===== src/rtl/token_ring_pkg.sv =====
// Shared definitions for the token ring controller: state encoding and default sizes.
// Latency: n/a (package only).
// Backpressure: n/a (package only).
package token_ring_pkg;

  typedef enum logic [1:0] {
    ST_IDLE = 2'd0,
    ST_SEED = 2'd1,
    ST_PASS = 2'd2,
    ST_HOLD = 2'd3
  } ring_state_t;

  localparam int DEF_NUM_STATIONS = 4;
  localparam int DEF_MAX_HOLD     = 16;
  // Wide enough for any hold limit up to 255.
  localparam int HOLD_CNT_W       = 8;

endpackage


===== src/rtl/token_hold_timer.sv =====
// Hold-duration counter for the current token holder, with limit compare.
// Latency: o_expired is combinational from the count register (high in the MAX_HOLD-th counted cycle).
// Backpressure: none; i_clear has priority over i_count.
// Ports: i_clk, i_reset_n (async, active-low), i_clear (zero the count), i_count (advance by one), o_expired.
module token_hold_timer
  import token_ring_pkg::*;
#(
  parameter int MAX_HOLD = DEF_MAX_HOLD
) (
  input  logic i_clk,
  input  logic i_reset_n,
  input  logic i_clear,
  input  logic i_count,
  output logic o_expired
);

  logic [HOLD_CNT_W-1:0] r_cnt;

  always_ff @(posedge i_clk or negedge i_reset_n) begin
    if (!i_reset_n) begin
      r_cnt <= '0;
    end else if (i_clear) begin
      r_cnt <= '0;
    end else if (i_count) begin
      r_cnt <= r_cnt + HOLD_CNT_W'(1);
    end
  end

  // Count starts at 0 in the first hold cycle, so MAX_HOLD-1 marks the last allowed one.
  assign o_expired = (r_cnt == HOLD_CNT_W'(MAX_HOLD - 1));

endmodule


===== src/rtl/token_ring_ctrl.sv =====
// Token ring arbiter: circulates one token among NUM_STATIONS, granting a requester for up to MAX_HOLD cycles.
// Latency: grant rises one cycle after the token position with a pending request is sampled; all outputs registered.
// Backpressure: a holder keeps the token until release or expiry; stop during a hold is deferred to hold exit.
// Ports: i_clk, i_reset_n, i_start, i_stop, i_req[N], i_release[N] in; o_grant[N], o_tok_pos, o_busy, o_timeout out.
module token_ring_ctrl
  import token_ring_pkg::*;
#(
  parameter  int NUM_STATIONS = DEF_NUM_STATIONS,
  parameter  int MAX_HOLD     = DEF_MAX_HOLD,
  localparam int PW           = $clog2(NUM_STATIONS)
) (
  input  logic                    i_clk,
  input  logic                    i_reset_n,
  input  logic                    i_start,
  input  logic                    i_stop,
  input  logic [NUM_STATIONS-1:0] i_req,
  input  logic [NUM_STATIONS-1:0] i_release,
  output logic [NUM_STATIONS-1:0] o_grant,
  output logic [PW-1:0]           o_tok_pos,
  output logic                    o_busy,
  output logic                    o_timeout
);

  ring_state_t             r_state, w_state_nxt;
  logic [PW-1:0]           r_tok_pos, w_tok_pos_nxt;
  logic [NUM_STATIONS-1:0] r_grant, w_grant_nxt;
  logic                    r_busy, r_timeout, w_timeout_nxt;
  logic                    r_stop_pend, w_stop_pend_nxt;
  logic                    w_req_hit, w_rel_hit, w_expired, w_hold_exit;
  logic                    w_tmr_clear, w_tmr_count;

  assign w_req_hit   = i_req[r_tok_pos];
  // Only the holder's release bit matters, and only while holding.
  assign w_rel_hit   = i_release[r_tok_pos];
  assign w_hold_exit = (r_state == ST_HOLD) && (w_rel_hit || w_expired);
  assign w_tmr_clear = (r_state == ST_SEED) || w_hold_exit;
  assign w_tmr_count = (r_state == ST_HOLD);

  token_hold_timer #(
    .MAX_HOLD (MAX_HOLD)
  ) u_hold_timer (
    .i_clk     (i_clk),
    .i_reset_n (i_reset_n),
    .i_clear   (w_tmr_clear),
    .i_count   (w_tmr_count),
    .o_expired (w_expired)
  );

  // State and output registers.
  always_ff @(posedge i_clk or negedge i_reset_n) begin
    if (!i_reset_n) begin
      r_state     <= ST_IDLE;
      r_tok_pos   <= '0;
      r_grant     <= '0;
      r_busy      <= 1'b0;
      r_timeout   <= 1'b0;
      r_stop_pend <= 1'b0;
    end else begin
      r_state     <= w_state_nxt;
      r_tok_pos   <= w_tok_pos_nxt;
      r_grant     <= w_grant_nxt;
      r_busy      <= (w_state_nxt != ST_IDLE);
      r_timeout   <= w_timeout_nxt;
      r_stop_pend <= w_stop_pend_nxt;
    end
  end

  // Next-state logic.
  always_comb begin
    w_state_nxt = r_state;
    case (r_state)
      ST_IDLE: if (i_start && !i_stop) w_state_nxt = ST_SEED;
      ST_SEED: w_state_nxt = i_stop ? ST_IDLE : ST_PASS;
      ST_PASS: begin
        if (i_stop)         w_state_nxt = ST_IDLE;
        else if (w_req_hit) w_state_nxt = ST_HOLD;
      end
      ST_HOLD: begin
        // A stop seen in the exit cycle itself counts as pending too.
        if (w_hold_exit) w_state_nxt = (r_stop_pend || i_stop) ? ST_IDLE : ST_PASS;
      end
      default: w_state_nxt = ST_IDLE;
    endcase
  end

  // Next values of the registered outputs.
  always_comb begin
    w_tok_pos_nxt   = r_tok_pos;
    w_grant_nxt     = '0;
    w_timeout_nxt   = w_hold_exit && !w_rel_hit;
    w_stop_pend_nxt = r_stop_pend;

    case (r_state)
      ST_SEED: w_tok_pos_nxt = '0;
      ST_PASS: if (!i_stop && !w_req_hit) w_tok_pos_nxt = r_tok_pos + PW'(1);
      ST_HOLD: if (w_hold_exit) w_tok_pos_nxt = r_tok_pos + PW'(1);
      default: ;
    endcase

    // tok_pos does not move on entry to or during HOLD, so this is the holder.
    if (w_state_nxt == ST_HOLD) w_grant_nxt = NUM_STATIONS'(1) << w_tok_pos_nxt;

    if (w_state_nxt == ST_IDLE)                w_stop_pend_nxt = 1'b0;
    else if (r_state == ST_HOLD && i_stop)     w_stop_pend_nxt = 1'b1;
  end

  assign o_grant   = r_grant;
  assign o_tok_pos = r_tok_pos;
  assign o_busy    = r_busy;
  assign o_timeout = r_timeout;

endmodule

===== config.mk =====
export PLATFORM = ihp-sg13g2
export DESIGN_NAME = token_ring_ctrl
export DESIGN_NICKNAME = d
export VERILOG_FILES = /design/src/rtl/token_ring_pkg.sv /design/src/rtl/token_hold_timer.sv /design/src/rtl/token_ring_ctrl.sv
export SDC_FILE = /design/constraint.sdc
export NUM_CORES = 1
export LEC_CHECK = 0
export BUFFER_PORTS_ARGS = -buffer_cell sg13g2_buf_2
export CAP_MARGIN = 20
export CORE_AREA = 20 20 83 86
export CTS_CLUSTER_DIAMETER = 40
export CTS_CLUSTER_SIZE = 6
export DETAILED_ROUTE_END_ITERATION = 8
export DIE_AREA = 0 0 103 106
export PLACE_DENSITY_LB_ADDON = 0.2
export SLEW_MARGIN = 5
export SYNTH_ARGS = -nofsm -noshare
export SYNTH_HDL_FRONTEND = slang
export SYNTH_SLANG_ARGS = --single-unit

===== constraint.sdc =====
create_clock -name i_clk -period 1.49 [get_ports i_clk]
set_input_delay 0.2235 -clock i_clk [delete_from_list [all_inputs] [get_ports i_clk]]
set_output_delay 0.2235 -clock i_clk [all_outputs]
set_load 0.1 [all_outputs]

==> metrics.csv, run 1 <==
metric,value,unit
required,1.57,ns
coreArea,0.00377,mm2
postPlaceCellArea,0.00192,mm2
period_needed,1.28,ns
criticalPathCategory,flop to flop,
dr.first_iter.drc_count,33,
tritoncts,done,
max_slew_margin,90.3,%
yosysTopAreaCellShare,51.9,%
overflow,0,
drt-vias-per-instance,5.95,
fin_hold_ws,0.208,ns
grt_pass1_vias,748,
fp-row-count,16,
hp-class,input pin to flop,
htreeDepth,2,
die_x,103,um
final_cells,122,
hold_viol,0,
cts-buffers-inserted,5,
taps,0,
drv_fanout,0,
gp_congestion,0.519,
startpoint_type,flop,
worst_slack,0.213,ns
clock_sinks,19,
clockRootBuffer,buf_2,
synth_cell_types,28,
syn-num-nets,106,
die-area,0.0109,mm2
slew_viol_final,0,
initial_core_util,47.5,%
first_pass_iters,3,
cts_hold_buf,0,
clock_path_buffers,2,
ys_ff_latch,19,
arrival,1.36,ns
ys_top_cells_by_area,"dfrbpq_1, nor2_1, mux4_1",
pin_count,20,
routed_wl,2960,um
status,finished clean,
via_count,726,
stdcell_area,0.00198,mm2
layout.nets,133,
fin_skew,0.0117,ns
drt-wirelength-per-cell,24.3,um
fin_crit_sh,85.7,%
grt_setup_unrepaired,no,
clk_latency,0.20,ns
die_h,106,um
dp.cells,114,
grt_use_total,4.10,%
powerDensity,803,mW/mm2
clk_pin_slew,0.06,ns
power.leakage,119,nW
synth_seq_area_share,51.9,%
endpoint_kind,flop,
ant_nets,0,
grt_pass1_wl,4720,um
fmax,783,MHz
vdd_drop_max,0.00294,V
finalSetupViolations,0,
syn_area_per_cell,19.1,um2
dp_hpwl,2300,um
finalSetupTns,0,ns
diodes,0,
place_worst_setup_slack,0.226,ns
post-route-drc-count,0,
cts_setup_buffers,0,
maxCapViolations,0,
worst_pin_slew,0.244,ns
io_buffers,19,
grt_max_degree,9,
synth_cells,94,
yosys_warnings,1,
synth_area,0.00179,mm2
drive_gt1_share,24.6,%
syn_to_final_growth,10.6,%
synth.largest_area_cell,dfrbpq_1,
cts_resized,0,
grt_antenna_before_repair,0,
path_max_fanout,8,
## sequential cells by signal, summed over array words and instances (netlist names)
signal              count
u_hold_timer.r_cnt      8
o_grant                 4
o_tok_pos               2
r_state                 2
o_busy                  1
o_timeout               1
r_stop_pend             1
## cell usage after synthesis (all sizes together)
cell type	n
a21o	3
a21oi	3
a221oi	1
a22oi	1
and2	3
and4	1
buf	3
dfrbpq	19
inv	3
mux2	2
mux4	2
nand2	5
nand2b	7
nand3	4
nand3b	1
nand4	1
nor2	12
nor2b	3
nor3	6
nor4	1
o21ai	5
or2	1
xnor2	2
xor2	5
## power breakdown
group	internal (mW)	switching (mW)	total [mW]
Combinational	0.191	0.315	0.506
Sequential	0.813	0.0743	0.887
Clock	0.0837	0.115	0.199
Total	1.09	0.504	1.59
## cell families (layout without fill, tap and decap cells)
family	count (synthesis)	after routing	share of synthesized area [%]
multiplexers	4	4	6.28
XOR/XNOR	7	7	5.67
AND/OR/NAND/NOR	45	45	22.7
AO/OA/AOI/OAI	13	13	8.20
buffers and inverters	6	34	5.26
flip-flops	19	19	51.9
## final timing paths
path	start	to	slack (ns)	cells after the start
worst max register to register	o_tok_pos[0]$_DFF_PN0_	o_grant[1]$_DFF_PN0_	0.21	6
worst min register to register	r_stop_pend$_DFFE_PN0P_	r_stop_pend$_DFFE_PN0P_	0.31	2
min in group asynchronous	i_reset_n	o_busy$_DFF_PN0_	0.23	1
worst min-delay path	i_start	r_state[0]$_DFF_PN0_	0.21	3
max in group asynchronous	i_reset_n	o_grant[1]$_DFF_PN0_	0.96	2
worst max-delay path	o_tok_pos[0]$_DFF_PN0_	o_grant[1]$_DFF_PN0_	0.21	6
## layout make-up
class	instances	area (um2)
clock buffers	7	59.9
flip-flops and latches	19	933
multi-input cells	69	767
inverters	3	16.3
clock inverters	1	5.44
repair buffers	23	201
fillers	226	1790
## metal layers
layer   wire length [um]  vias to the layer above  global-route usage (%)
Metal5                 0                        -                       0
Metal4                14                        0                       0
Metal3              1210                        6                    5.99
Metal2              1730                      329                    11.2
Metal1                 -                      391                       -
## critical path: stages (launching register included)
cell and delay (ns):
dfrbpq_2 0.21, buf_1 0.18, mux4_1 0.29, nor3_1 0.15
a21oi_1 0.10, mux2_1 0.16, nor2b_1 0.08
## per-stage QoR
| stage | power [mW] | util [%] |
|---|---|---|
| after floorplan | 1.36 | - |
| after global routing | 1.66 | 52.5 |
| after CTS | 1.60 | 52.5 |
| after detailed placement | 1.41 | 50.8 |
| final | 1.59 | 52.5 |
| after global placement | 1.40 | 50.8 |
## cell usage in the layout, fill, tap and decap left out, drive strengths merged
cell type / n
nand4: 1
nand3b: 1
nand2b: 7
buf: 30
nor2: 12
xnor2: 2
nand2: 5
o21ai: 5
a221oi: 1
inv: 4
nand3: 4
and2: 3
a22oi: 1
dfrbpq: 19
nor3: 6
or2: 1
and4: 1
nor2b: 3
a21oi: 3
nor4: 1
mux2: 2
mux4: 2
a21o: 3
xor2: 5
No activity file was read; power rests on OpenSTA's default activity.
==> run 2, diff against run 1 <==
==> constraint.sdc (replaced) <==
create_clock -name i_clk -period 1.49 [get_ports i_clk]
set_input_delay 0.149 -clock i_clk [delete_from_list [all_inputs] [get_ports i_clk]]
set_output_delay 0.149 -clock i_clk [all_outputs]
set_load 0.1 [all_outputs]
==> metrics.csv, run 2 (synthesis gave the netlist of run 1 again) <==
metric,value,unit,change
status,finished clean,,unchanged
overflow,0,,unchanged
grt_pass1_vias,750,,was 748
multi_input_area,767,um2,unchanged
postPlaceCellArea,0.00192,mm2,unchanged
cpPeakStageDelay,0.28,ns,was 0.29 ns
holdPathEnd,r_state[0]$_DFF_PN0_,,unchanged
vdd_drop_max,0.00395,V,was 0.00294 V
tritoncts,done,,unchanged
cts_resized,0,,unchanged
arrival,1.32,ns,was 1.36 ns
finalSetupViolations,0,,unchanged
maxCapViolations,0,,unchanged
io_buffers,19,,unchanged
clockRootBuffer,buf_2,,unchanged
clock_sinks,19,,unchanged
required,1.57,ns,about the same
grt_setup_unrepaired,no,,unchanged
slew_viol_final,0,,unchanged
worst_pin_slew,0.252,ns,was 0.244 ns
syn_to_final_growth,10.6,%,unchanged
clock_path_buffers,2,,unchanged
fmax,809,MHz,was 783 MHz
hp-class,input pin to flop,,unchanged
dp_hpwl,2260,um,was 2300 um
fin_crit_sh,83.0,%,was 85.7%
largest_register_ff_count,8,,unchanged
via_count,726,,unchanged
finalSetupTns,0,ns,unchanged
grt_pass1_wl,4650,um,was 4720 um
path_max_fanout,8,,unchanged
ant_nets,0,,unchanged
drv_fanout,0,,unchanged
clk_pin_slew,0.06,ns,about the same
largest_register,u_hold_timer.r_cnt,,unchanged
coreArea,0.00377,mm2,unchanged
initial_core_util,47.5,%,unchanged
drive_gt1_share,24.6,%,unchanged
hold_start,i_start,,unchanged
register_area,933,um2,unchanged
crit_chain,buf_1 > mux4_1 > nor3_1 > a21oi_1 > mux2_1 > nor2b_1,,unchanged
fillers,216,,was 226
drt-vias-per-instance,5.95,,unchanged
power.leakage,122,nW,was 119 nW
hold_viol,0,,unchanged
grt_antenna_before_repair,0,,unchanged
layout_commonest_cell,buf_2,,unchanged
cts_setup_buffers,0,,unchanged
grt_max_degree,9,,unchanged
critPathSlowestCell,mux4_1,,unchanged
powerDensity,797,mW/mm2,was 803 mW/mm2
clk_latency,0.19,ns,was 0.20 ns
die-area,0.0109,mm2,unchanged
reg2reg_to,o_grant[1]$_DFF_PN0_,,unchanged
pin_count,20,,unchanged
fp-row-count,16,,unchanged
htreeDepth,2,,unchanged
first_pass_iters,4,,was 3
drt-wirelength-per-cell,23.6,um,was 24.3 um
r2r_setup_slack,0.25,ns,was 0.21 ns
cts_hold_buf,0,,unchanged
period_needed,1.24,ns,was 1.28 ns
criticalPathCategory,flop to flop,,unchanged
startpoint_type,flop,,unchanged
die_h,106,um,unchanged
routed_wl,2880,um,was 2960 um
max_slew_margin,90.0,%,was 90.3%
rr_worst_depth,6,,unchanged
grt_use_total,3.99,%,was 4.10%
cts-buffers-inserted,5,,unchanged
layout_common_cells,"buf_2, dfrbpq_1, nor2_1, nand2b_1",,unchanged
fin_skew,0.00922,ns,was 0.0117 ns
dr.first_iter.drc_count,33,,unchanged
die_x,103,um,unchanged
gp_congestion,0.516,,was 0.519
endpoint_kind,flop,,unchanged
diodes,0,,unchanged
stdcell_area,0.00198,mm2,unchanged
taps,0,,unchanged
post-route-drc-count,0,,unchanged
layout.nets,133,,unchanged
reg2reg_from,o_tok_pos[0]$_DFF_PN0_,,unchanged
holdPathStages,3,,unchanged
[run 2: critical path: cells and delay by family (launching register included)]
kind	cells	cell delay, ns
multiplexers	2	0.43
buffers and inverters	1	0.17
flip-flops	1	0.21
AO/OA/AOI/OAI	1	0.10
AND/OR/NAND/NOR	2	0.22
[run 2: where the power goes]
group	internal [mW]	total, mW	switching [mW]
combinational	0.191	0.514	0.323
clock	0.0837	0.191	0.107
sequential	0.813	0.876	0.0629
[run 2: area by class of cell]
cell class	instances	share of cell area (%)
Clock buffer	7	3.02
Timing Repair Buffer	23	10.2
Multi-Input combinational cell	69	38.7
Inverter	3	0.823
Clock inverter	1	0.274
Sequential cell	19	47.0
[run 2: worst max-delay path by stage]
stage	start	end	slack (ns)	cells after the start
2_1_floorplan	o_tok_pos[1]$_DFF_PN0_	o_grant[0]$_DFF_PN0_	0.15	5
3_3_place_gp	o_tok_pos[1]$_DFF_PN0_	o_tok_pos[0]$_DFF_PN0_	0.30	5
3_5_place_dp	o_tok_pos[0]$_DFF_PN0_	o_grant[1]$_DFF_PN0_	0.28	6
4_1_cts	o_tok_pos[0]$_DFF_PN0_	o_grant[1]$_DFF_PN0_	0.27	6
5_1_grt	o_tok_pos[0]$_DFF_PN0_	o_grant[3]$_DFF_PN0_	0.17	6
6_report	o_tok_pos[0]$_DFF_PN0_	o_grant[1]$_DFF_PN0_	0.25	6
[run 2: layer usage]
layer,track usage [%],wire length (um)
Metal3,6.02,1170
Metal5,0,0
Metal2,10.5,1640
Metal4,0.0920,66
[run 2: metrics by stage]
stage / utilization [%] / setup slack [ns] / power [mW] / std cells / hold WS, ns
3_3_place_gp: 50.8 / 0.301 / 1.40 / 114 / 0.292
3_5_place_dp: 50.8 / 0.282 / 1.40 / 114 / 0.299
2_1_floorplan: - / 0.150 / 1.36 / 94 / 0.246
5_1_grt: 52.5 / 0.172 / 1.65 / 122 / 0.155
6_report: 52.5 / 0.253 / 1.58 / 122 / 0.150
4_1_cts: 52.5 / 0.275 / 1.59 / 122 / 0.147
==> run 3, diff against run 2 <==
Clock period 1.49 ns to 1.1 ns, I/O delays scaled along.
==> metrics.csv, run 3 (synthesis gave the netlist of run 1 again) <==
metric,value,unit,change
drt-vias-per-instance,5.85,,was 5.95
routed_wl,3340,um,was 2880 um
drive_gt1_share,33.3,%,was 24.6%
grt_pass1_wl,5490,um,was 4650 um
fin_hold_ws,0.107,ns,was 0.150 ns
holdPathStages,3,,unchanged
worst_slack,-0.0721,ns,was 0.253 ns
postPlaceCellArea,0.00201,mm2,was 0.00192 mm2
io_buffers,19,,unchanged
layout_common_cells,"buf_2, buf_1, dfrbpq_1, nor2_1",,"was buf_2, dfrbpq_1, nor2_1, nand2b_1"
drv_fanout,0,,unchanged
vdd_drop_max,0.00883,V,was 0.00395 V
clk_latency,0.20,ns,was 0.19 ns
dp_hpwl,2430,um,was 2260 um
path_buf_inv,0,,was 1
syn_to_final_growth,24.7,%,was 10.6%
htreeDepth,2,,unchanged
fin_skew,0.0125,ns,was 0.00922 ns
r2r_setup_slack,-0.07,ns,was 0.25 ns
required,1.17,ns,was 1.57 ns
hp-class,input pin to flop,,unchanged
clock_sinks,19,,unchanged
die_x,103,um,unchanged
p_total,2.36,mW,was 1.58 mW
hold_viol,0,,unchanged
largest_register,u_hold_timer.r_cnt,,unchanged
fillers,203,,was 216
drt-wirelength-per-cell,23.2,um,was 23.6 um
critPathSlowestCell,a221oi_1,,was mux4_1
gp_congestion,0.531,,was 0.516
cts_hold_buf,0,,unchanged
period_needed,1.17,ns,was 1.24 ns
die-area,0.0109,mm2,unchanged
layout.nets,155,,was 133
tritoncts,done,,unchanged
crit_chain,nor4_2 > a21oi_2 > a221oi_1 > mux2_1 > nor2b_1,,was buf_1 > mux4_1 > nor3_1 > a21oi_1 > mux2_1 > nor2b_1
clockRootBuffer,buf_2,,unchanged
cpPeakStageDelay,0.24,ns,was 0.28 ns
criticalPathCategory,flop to flop,,unchanged
diodes,0,,unchanged
layout_commonest_cell,buf_2,,unchanged
initial_core_util,47.5,%,unchanged
reg2reg_to,o_grant[1]$_DFF_PN0_,,unchanged
ant_nets,0,,unchanged
path_max_fanout,4,,was 8
endpoint,o_grant[1]$_DFF_PN0_,,unchanged
pin_count,20,,unchanged
grt_max_degree,9,,unchanged
grt_use_total,4.66,%,was 3.99%
finalSetupViolations,5,,was 0
cts-buffers-inserted,5,,unchanged
crit_cells,5,,was 6
multi_input_area,816,um2,was 767 um2
taps,0,,unchanged
register_area,938,um2,was 933 um2
place_worst_setup_slack,-0.0602,ns,was 0.282 ns
dr.first_iter.drc_count,79,,was 33
status,finished with violations,,was finished clean
grt_antenna_before_repair,0,,unchanged
clock_path_buffers,2,,unchanged
largest_register_ff_count,8,,unchanged
finalSetupTns,-0.128,ns,was 0 ns
arrival,1.25,ns,was 1.32 ns
fmax,853,MHz,was 809 MHz
endpoint_kind,flop,,unchanged
via_count,842,,was 726
fp-row-count,16,,unchanged
cpLargestDelayFamily,compound AO/OA/AOI/OAI gates,,was multiplexers
first_pass_iters,4,,unchanged
powerDensity,1050,mW/mm2,was 797 mW/mm2
worst_pin_slew,0.222,ns,was 0.252 ns
slew_viol_final,0,,unchanged
die_h,106,um,unchanged
coreArea,0.00377,mm2,unchanged
power.leakage,109,nW,was 122 nW
max_slew_margin,91.2,%,was 90.0%
post-route-drc-count,0,,unchanged
maxCapViolations,0,,unchanged
grt_setup_unrepaired,yes,,was no
critPathLaunch,u_hold_timer.r_cnt[4]$_DFFE_PN0P_,,was o_tok_pos[0]$_DFF_PN0_
startpoint_type,flop,,unchanged
clk_pin_slew,0.07,ns,was 0.06 ns
overflow,0,,unchanged
fin_crit_sh,107,%,was 83.0%
stdcell_area,0.00224,mm2,was 0.00198 mm2
grt_pass1_vias,853,,was 750
rr_worst_depth,5,,was 6
reg2reg_from,u_hold_timer.r_cnt[4]$_DFFE_PN0P_,,was o_tok_pos[0]$_DFF_PN0_
violations,setup timing,,
[run 3: repair_timing]
action                                  CTS  global route
endpoints found under the setup margin    9            16
pin swaps                                 3             3
setup buffers                             9             2
gates resized for setup                   6            12
[run 3: tightest hold or removal path, cell delays in order]
cell      delay, ns
buf_2          0.06
nand3b_1       0.05
nand2_2        0.05
[run 3: metrics by stage]
| stage | utilization (%) | std cells |
|---|---|---|
| floorplan | - | 94 |
| global placement | 53.2 | 126 |
| detailed placement | 53.2 | 126 |
| CTS | 57.1 | 143 |
| global route | 59.2 | 144 |
| finish | 59.2 | 144 |
[run 3: per-layer routing]
layer   track usage [%]  up-vias  routed length (um)
Metal5                0        -                   0
Metal3             7.04       19                1360
Metal4                0        0                  83
Metal1                -      439                   -
Metal2             12.4      384                1900
[run 3: worst min-delay path by stage]
stage	from	endpoint	slack [ns]
2_1_floorplan	i_reset_n	o_busy$_DFF_PN0_	0.21
5_1_grt	i_start	r_state[0]$_DFF_PN0_	0.09
6_report	i_start	r_state[0]$_DFF_PN0_	0.11
3_5_place_dp	r_stop_pend$_DFFE_PN0P_	r_stop_pend$_DFFE_PN0P_	0.29
4_1_cts	i_start	r_state[0]$_DFF_PN0_	0.09
3_3_place_gp	r_stop_pend$_DFFE_PN0P_	r_stop_pend$_DFFE_PN0P_	0.29
[run 3: power by group]
part	internal [mW]	switching (mW)
sequential	1.11	0.0873
clock	0.113	0.155
combinational	0.388	0.507
total	1.61	0.749
[run 3: area by class of cell]
class                      count  area share (%)
inverter                       3           0.731
timing repair buffer          45            17.9
multi-input combinational     69            36.5
clock inverter                 1           0.244
clock buffer                   7            2.68
sequential                    19            42.0
